<file path="src/rtl/mdu_pkg.sv">
// Shared definitions for the multiply/divide unit (divider and multiplier).
//   - State encoding for the iterative FSMs.
//   - Default operand and counter widths.
//   - Quotient reported on divide-by-zero.
package mdu_pkg;

  localparam int unsigned DEF_WIDTH = 32;
  localparam int unsigned DEF_CNT_W = 6;

  localparam logic [1:0] IDLE = 2'd0;
  localparam logic [1:0] CALC = 2'd1;
  localparam logic [1:0] SIGN = 2'd2;
  localparam logic [1:0] FIN  = 2'd3;

  typedef enum logic [1:0] {
    StIdle = IDLE,
    StCalc = CALC,
    StSign = SIGN,
    StFin  = FIN
  } mdu_state_e;

  // Sized wide so that any WIDTH up to 64 can take its low bits.
  localparam logic [63:0] DIV_BY_ZERO_Q = '1;

endpackage

</file>
<file path="src/rtl/div_step.sv">
// One radix-2 restoring division iteration (purely combinational).
//   r      : current partial remainder, always < d
//   q_msb  : next dividend bit shifted into the remainder
//   d      : divisor magnitude
//   r_next : partial remainder after the trial subtract
//   q_bit  : resulting quotient bit
module div_step
  import mdu_pkg::*;
#(
  parameter int unsigned WIDTH = DEF_WIDTH
) (
  input  logic [WIDTH-1:0] r,
  input  logic             q_msb,
  input  logic [WIDTH-1:0] d,
  output logic [WIDTH-1:0] r_next,
  output logic             q_bit
);

  // The shifted remainder needs WIDTH+1 bits: with d >= 2^(WIDTH-1) the
  // remainder can have its MSB set, and dropping it would break the compare.
  logic [WIDTH:0] r_shift;
  logic [WIDTH:0] diff;

  always_comb begin
    r_shift = {r, q_msb};
    diff    = r_shift - {1'b0, d};
    // No borrow out of bit WIDTH means r_shift >= d.
    q_bit   = ~diff[WIDTH];
    r_next  = q_bit ? diff[WIDTH-1:0] : r_shift[WIDTH-1:0];
  end

endmodule

</file>
<file path="src/rtl/iter_divider.sv">
// Iterative radix-2 restoring divider, signed (DIV) and unsigned (DIVU).
// Responds to a one-cycle start pulse and returns quotient/remainder with a
// one-cycle done pulse. Normal latency is WIDTH+2 edges including the
// accepting edge; divide-by-zero completes on the accepting edge itself.
//   clk, rst_n            : clock, asynchronous active-low reset
//   start                 : request pulse, sampled only when idle
//   signed_i              : 1 = signed divide, 0 = unsigned
//   dividend, divisor     : operands, sampled with start
//   busy                  : operation in progress (CALC/SIGN)
//   done                  : one-cycle completion pulse
//   div_by_zero           : divisor was zero, valid with done
//   quotient, remainder   : results, held until overwritten
module iter_divider
  import mdu_pkg::*;
#(
  parameter int unsigned WIDTH = DEF_WIDTH,
  parameter int unsigned CNT_W = DEF_CNT_W
) (
  input  logic             clk,
  input  logic             rst_n,
  input  logic             start,
  input  logic             signed_i,
  input  logic [WIDTH-1:0] dividend,
  input  logic [WIDTH-1:0] divisor,
  output logic             busy,
  output logic             done,
  output logic             div_by_zero,
  output logic [WIDTH-1:0] quotient,
  output logic [WIDTH-1:0] remainder
);

  mdu_state_e       state_q, state_d;
  logic [CNT_W-1:0] cnt_q, cnt_d;
  logic [WIDTH-1:0] r_q, r_d;         // partial remainder
  logic [WIDTH-1:0] q_q, q_d;         // dividend shifting out / quotient shifting in
  logic [WIDTH-1:0] d_q, d_d;         // divisor magnitude
  logic             q_neg_q, q_neg_d;
  logic             r_neg_q, r_neg_d;
  logic [WIDTH-1:0] quotient_q, quotient_d;
  logic [WIDTH-1:0] remainder_q, remainder_d;
  logic             dbz_q, dbz_d;

  logic [WIDTH-1:0] step_r;
  logic             step_bit;

  div_step #(
    .WIDTH (WIDTH)
  ) u_div_step (
    .r      (r_q),
    .q_msb  (q_q[WIDTH-1]),
    .d      (d_q),
    .r_next (step_r),
    .q_bit  (step_bit)
  );

  always_comb begin
    state_d     = state_q;
    cnt_d       = cnt_q;
    r_d         = r_q;
    q_d         = q_q;
    d_d         = d_q;
    q_neg_d     = q_neg_q;
    r_neg_d     = r_neg_q;
    quotient_d  = quotient_q;
    remainder_d = remainder_q;
    dbz_d       = dbz_q;

    case (state_q)
      StIdle: begin
        if (start) begin
          cnt_d = '0;
          r_d   = '0;
          dbz_d = 1'b0;
          if (divisor == '0) begin
            quotient_d  = DIV_BY_ZERO_Q[WIDTH-1:0];
            remainder_d = dividend;
            dbz_d       = 1'b1;
            state_d     = StFin;
          end else begin
            // Magnitude of the most negative value is itself, read as unsigned.
            q_d     = (signed_i && dividend[WIDTH-1]) ? -dividend : dividend;
            d_d     = (signed_i && divisor[WIDTH-1])  ? -divisor  : divisor;
            q_neg_d = signed_i & (dividend[WIDTH-1] ^ divisor[WIDTH-1]);
            r_neg_d = signed_i & dividend[WIDTH-1];
            state_d = StCalc;
          end
        end
      end

      StCalc: begin
        r_d   = step_r;
        q_d   = {q_q[WIDTH-2:0], step_bit};
        cnt_d = cnt_q + CNT_W'(1);
        if (cnt_q == CNT_W'(WIDTH - 1)) begin
          state_d = StSign;
        end
      end

      StSign: begin
        // Quotient truncates toward zero; remainder follows the dividend sign.
        quotient_d  = q_neg_q ? -q_q : q_q;
        remainder_d = r_neg_q ? -r_q : r_q;
        state_d     = StFin;
      end

      StFin: begin
        state_d = StIdle;
      end

      default: begin
        state_d = StIdle;
      end
    endcase
  end

  always_ff @(posedge clk or negedge rst_n) begin
    if (!rst_n) begin
      state_q     <= StIdle;
      cnt_q       <= '0;
      r_q         <= '0;
      q_q         <= '0;
      d_q         <= '0;
      q_neg_q     <= 1'b0;
      r_neg_q     <= 1'b0;
      quotient_q  <= '0;
      remainder_q <= '0;
      dbz_q       <= 1'b0;
    end else begin
      state_q     <= state_d;
      cnt_q       <= cnt_d;
      r_q         <= r_d;
      q_q         <= q_d;
      d_q         <= d_d;
      q_neg_q     <= q_neg_d;
      r_neg_q     <= r_neg_d;
      quotient_q  <= quotient_d;
      remainder_q <= remainder_d;
      dbz_q       <= dbz_d;
    end
  end

  always_comb begin
    busy        = (state_q == StCalc) || (state_q == StSign);
    done        = (state_q == StFin);
    div_by_zero = dbz_q;
    quotient    = quotient_q;
    remainder   = remainder_q;
  end

endmodule
</file>
<file path="config.mk">
export PLATFORM = asap7
export DESIGN_NAME = iter_divider
export DESIGN_NICKNAME = d
export VERILOG_FILES = /design/src/rtl/mdu_pkg.sv /design/src/rtl/div_step.sv /design/src/rtl/iter_divider.sv
export SDC_FILE = /design/constraint.sdc
export NUM_CORES = 1
export LEC_CHECK = 0
export BUFFER_PORTS_ARGS = -buffer_cell BUFx2_ASAP7_75t_R
export CORE_MARGIN = 1.5
export CORE_UTILIZATION = 55
export CORNER = TC
export CTS_BUF_LIST = BUFx16f_ASAP7_75t_R
export DETAILED_ROUTE_END_ITERATION = 6
export GPL_TIMING_DRIVEN = 1
export HOLD_SLACK_MARGIN = 8.0
export PLACE_DENSITY = 0.76
export SETUP_SLACK_MARGIN = 20.0
export SYNTH_ARGS = -nofsm -noshare
export SYNTH_HDL_FRONTEND = slang
export SYNTH_SLANG_ARGS = --single-unit
</file>
<file path="constraint.sdc">
# times in ps, capacitances in fF
create_clock -name clk -period 620 [get_ports clk]
set_input_delay 31 -clock clk [delete_from_list [all_inputs] [get_ports clk]]
set_output_delay 31 -clock clk [all_outputs]
set_load 2 [all_outputs]
</file>
# Word-level counts from Yosys, hierarchy flattened

Cells that the tools add are included.

Equality and inequality tests: 8
Add/sub/neg operators: 6
Reduce and logical (&&, ||, !) cells: 13
Mux-type cells: 23
Bitwise gates (word level): 5

Operator list:

| kind                  | number |
|---|---|
| $mux W32              | 12 |
| $pmux W32 S2          | 4 |
| $neg A32 Y32          | 4 |
| $sub A33 B32 Y33      | 1 |
| $logic_not A32 Y1     | 1 |
| $pmux W6 S2           | 1 |
| $reduce_and A3 Y1     | 3 |
| $ne A2 B2 Y1 const B  | 4 |
| $pmux W2 S4           | 1 |
| $add A6 B1 Y6 const B | 1 |
| $eq A6 B5 Y1 const B  | 1 |
| $mux W2               | 3 |
| $mux W6               | 1 |
| $reduce_and A2 Y1     | 3 |
| $eq A2 B2 Y1 const B  | 2 |
| $reduce_bool A2 Y1    | 2 |
| $and A1 B1 Y1         | 2 |
| $eq A2 B1 Y1 const B  | 1 |
| $logic_and A1 B1 Y1   | 2 |
| $logic_not A2 Y1      | 1 |
| $not A1 Y1            | 2 |
| $logic_or A1 B1 Y1    | 1 |
| $mux W1               | 1 |
| $xor A1 B1 Y1         | 1 |

Bits of input ports: 68
Register bits: 171
Logic and storage cells: 65
Output and inout port bits: 67

# Logic depth before layout (Yosys ltp)

Depth in word-level cells: 5
Mapped depth: 14
Depth with buffers taken out: 13

# Modules after synthesis

From an unflattened synthesis, not the netlist that was laid out.

Cell total of the unflattened synthesis: 1,602
Area, all modules: 211.745 um2

By module, submodules not included:

| module       | cells an instance | seq. area each (um2) | instances | area an instance (um2) |
|---|---|---|---|---|
| iter_divider | 1,149             | 64.823               | 1         | 161.838 |
| div_step     | 453               | 0.000                | 1         | 49.907 |

# Worst setup path before layout

Ideal clock, no wire load.

Path kind: reg-to-reg
Start point: reg r_q[0]
End point: reg r_q[12]
Path buffers: 3
Clock period less this slack: 500.0 ps
Arrival time: 477.6 ps
Setup time: 22.4 ps
Cell stages (with the launch flop): 15
Data required time: 597.6 ps
Slack: 120.0 ps
Cell sequence: DFFASRHQNx1 BUFx2 INVx1 FAx1 INVx1 OA211x2 OA31x2 OA21x2 OR4x1 AO211x2 XNOR2x2 BUFx2 BUFx2 NAND3x1 AO32x1

Cells in the longest elaborated chain, start to end: 3

Ends and longest elaborated chain:

| element                | line                | source |
|---|---|---|
| from (decl)            | iter_divider.sv:34  | `logic [WIDTH-1:0] r_q, r_d;` |
| from (signal assigned) | iter_divider.sv:131 | `r_q <= r_d;` |
| $sub A33 B32 Y33       | div_step.sv:26      | `diff = r_shift - {1'b0, d};` |
| $mux W32               | div_step.sv:29      | `r_next = q_bit ? diff[WIDTH-1:0] : r_shift[WIDTH-1:0];` |
| $pmux W32 S2           | iter_divider.sv:68  | `case (state_q)` |

Every way passes these cells.
A chain may end at the register's enable or synchronous reset.

# Worst setup path after layout

Start point: reg d_q[0]
End point: reg r_q[14]

Cells in the longest elaborated chain, start to end: 3

Ends and longest elaborated chain:

| element                | line                | source |
|---|---|---|
| from (decl)            | iter_divider.sv:36  | `logic [WIDTH-1:0] d_q, d_d;` |
| from (signal assigned) | iter_divider.sv:122 | `d_q <= '0;` |
| from (signal assigned) | iter_divider.sv:133 | `d_q <= d_d;` |
| $sub A33 B32 Y33       | div_step.sv:26      |  |
| $mux W32               | div_step.sv:29      |  |
| $pmux W32 S2           | iter_divider.sv:68  |  |

Every way passes these cells.

==> metrics.txt <==
outcome=complete, no violations; TritonCTS buffer count=17; CP max FO=18; worst-skew pair later-pin latency=63 ps; Starting Density=55.6%; WL final=4140 um; Via density=7.66; grt total ovfl=0; Max Slew Vio Count=0; share of layout cells above drive strength 1=38.9%; placed cells=1807; fillers=1900; Tot Pwr=2.77 mW; unique cell type count in the Yosys netlist=40; port bufs=134; WS Path Type=register to register; synthesized flop and latch total=171; Rows=69; Rel. slew slack=19.7%; Cell Area, Synth=195 um^2; Max Cap Violations=0; asr flop ratio synth=100%; CORE AREA=350 um^2; Yosys top cell area share=33.3%; Die Width=21.8 um; First DRT Iteration DRCs=353; Post-Place Worst Slack=39.9 ps; Yosys top cell by area=DFFASRHQNx1; GP Congestion=0.615; clock root cell=BUFx16f; Post-DP HPWL=3230 um; Pleak=166 nW; Final WS setup=77.1 ps; die area=476 um^2; largest net degree at the start of global routing=172; synthesis warning total=1; Clock transition at path regs=13 ps; WP data required=660 ps; Post-CTS Setup Inserts=0; Fmax=1840 MHz; most common flop cell mapped by yosys=DFFASRHQNx1; Seq/Total Area, Yosys=33.3%; Die H=21.8 um; worst-margin pin slew=257 ps; Final Setup Violations=0; first-pass detailed-route iteration total=4; CTS H-tree lvls=4; Arr. time, crit path=583 ps; final clock skew=7.57 ps; Final ANT Viol Nets=0; multi-input gate area in the final layout=118 um^2; diode count=0; number of global-route vias before repair=12871; Final TNS setup=0 ps; Area Overhead vs Synth=12.6%; io pins=135; # resized after CTS=0; commonest non-fill, non-tap cells in the layout=171 x DFFASRHQNx1, 171 x TIEHIx1, 136 x AO21x1, 136 x XNOR2x2, 136 x BUFx2; fin nets=1761; Tcrit/Tclk final=87.6%; Pwr per Cell Area=12600 nW/um^2; vias=14118; RSZ-0062 raised after global routing=false; min cycle time layout=543 ps; GRT Overall Usage=10.4%; CTS sink count=171; Setup crit end kind=register; Post-Layout Cell Count=1843; CTS tree=built; Max clock buf depth=2; sequential cell area=64.8 um^2; ranking of synthesized cells by area=DFFASRHQNx1 33%, XNOR2x2 11%, AO21x1 6.1%; first-pass GRT wire length=6540 um; Worst Hold Class=input port to async pin; DRC violations left=0; synthesized area per cell=0.136 um^2; Synth Instances=1428; Max VDD drop=4860 uV; Setup crit start kind=register; endpoints failing hold=0; DR WL/cell=2.25 um
==> where the power goes <==
group | leakage [nW] | total (mW) | switching (mW) | internal [mW]
Combinational | 125 | 1.72 | 0.782 | 0.938
Sequential | 30.2 | 0.706 | 0.195 | 0.512
Clock | 10.2 | 0.346 | 0.148 | 0.198
==> layer usage <==
metal / part of all wire [%] / global-route usage (%) / wire (um)
M7: 0 / 0 / 0
M6: 0 / 0 / 0
M5: 2.8 / 2.38 / 118
M4: 10 / 2.22 / 428
M3: 51 / 22.2 / 2110
M2: 36 / 23.7 / 1480
==> synthesized netlist by cell type, types with 20 or more instances <==
master,instances
DFFASRHQNx1,171
AO21x1,136
XNOR2x2,136
INVx1,121
OA21x2,104
NAND2x1,100
AND2x2,84
BUFx2,77
OA211x2,62
AOI21x1,56
OR3x1,52
AND3x1,46
XOR2x2,36
AO32x1,34
AOI22x1,29
OR2x2,27
NOR2x1,20
==> worst paths after layout <==
check / from / endpoint / slack [ps] / cells after the start
setup / recovery: d_q[0] / r_q[14] / 77 / 13
hold / removal: rst_n / quotient[8] / 8 / 3
setup reg to reg: d_q[0] / r_q[14] / 77 / 13
hold reg to reg: quotient[24] / quotient[24] / 56 / 1
max in group asynchronous: rst_n / d_q[31] / 466 / 4
min in group clk: divisor[26] / d_q[26] / 11 / 4
==> critical path: stages (launching register included) <==
cell and delay (ps):
DFFASRHQNx1 68, INVx1 25, NAND2x1 16, FAx1 38, INVx1 14, OA211x2 42
OA31x2 30, OA21x2 26, OR4x1 55, AO211x2 31, XNOR2x2 57, BUFx3 54
AO21x1 26, AO32x1 25
==> timing repair <==
| action | 4_1_cts | 5_1_grt |
|---|---|---|
| endpoints found under the hold margin | 2 | 65 |
| hold buffers | 2 | 1 |
| setup endpoints to repair | 0 | 0 |
==> area by class of cell <==
| class | count | share of cell area, % |
|---|---|---|
| clock buffer | 17 | 2.49 |
| multi-input combinational | 1050 | 53.9 |
| clock inverter | 15 | 0.579 |
| inverter | 121 | 2.41 |
| tie | 171 | 3.41 |
| timing repair buffer | 160 | 5.83 |
| tap | 138 | 1.84 |
| sequential | 171 | 29.6 |
==> sequential cells by signal, indices dropped and copies added, names as in the netlist <==
register     cells
d_q             32
r_neg_q          1
quotient        32
div_by_zero      1
remainder       32
q_q             32
r_q             32
state_q          2
q_neg_q          1
cnt_q            6
==> metrics by stage <==
| step | utilization, % | cell area [um^2] | hold slack, ps |
|---|---|---|---|
| after global routing | 62.6 | 219 | 10.1 |
| final | 62.6 | 219 | 7.92 |
| after CTS | 62.5 | 219 | 8.93 |
| after detailed placement | 60.5 | 212 | 57.3 |
| after global placement | 60.5 | 212 | 56.9 |
| after floorplan | - | 202 | 9.84 |
==> cell families after synthesis <==
kind of cell,after synthesis,share of synthesized area [%]
AOI/OAI and AO/OA,470,26.5
xor gates and xnor gates,172,14.2
adders and majority gates,16,1.12
buffers and inverters,206,6.05
DFF,171,33.3
other,1,0.0225
and+or+nand+nor,392,18.8
(Power assumes the default switching activity.)
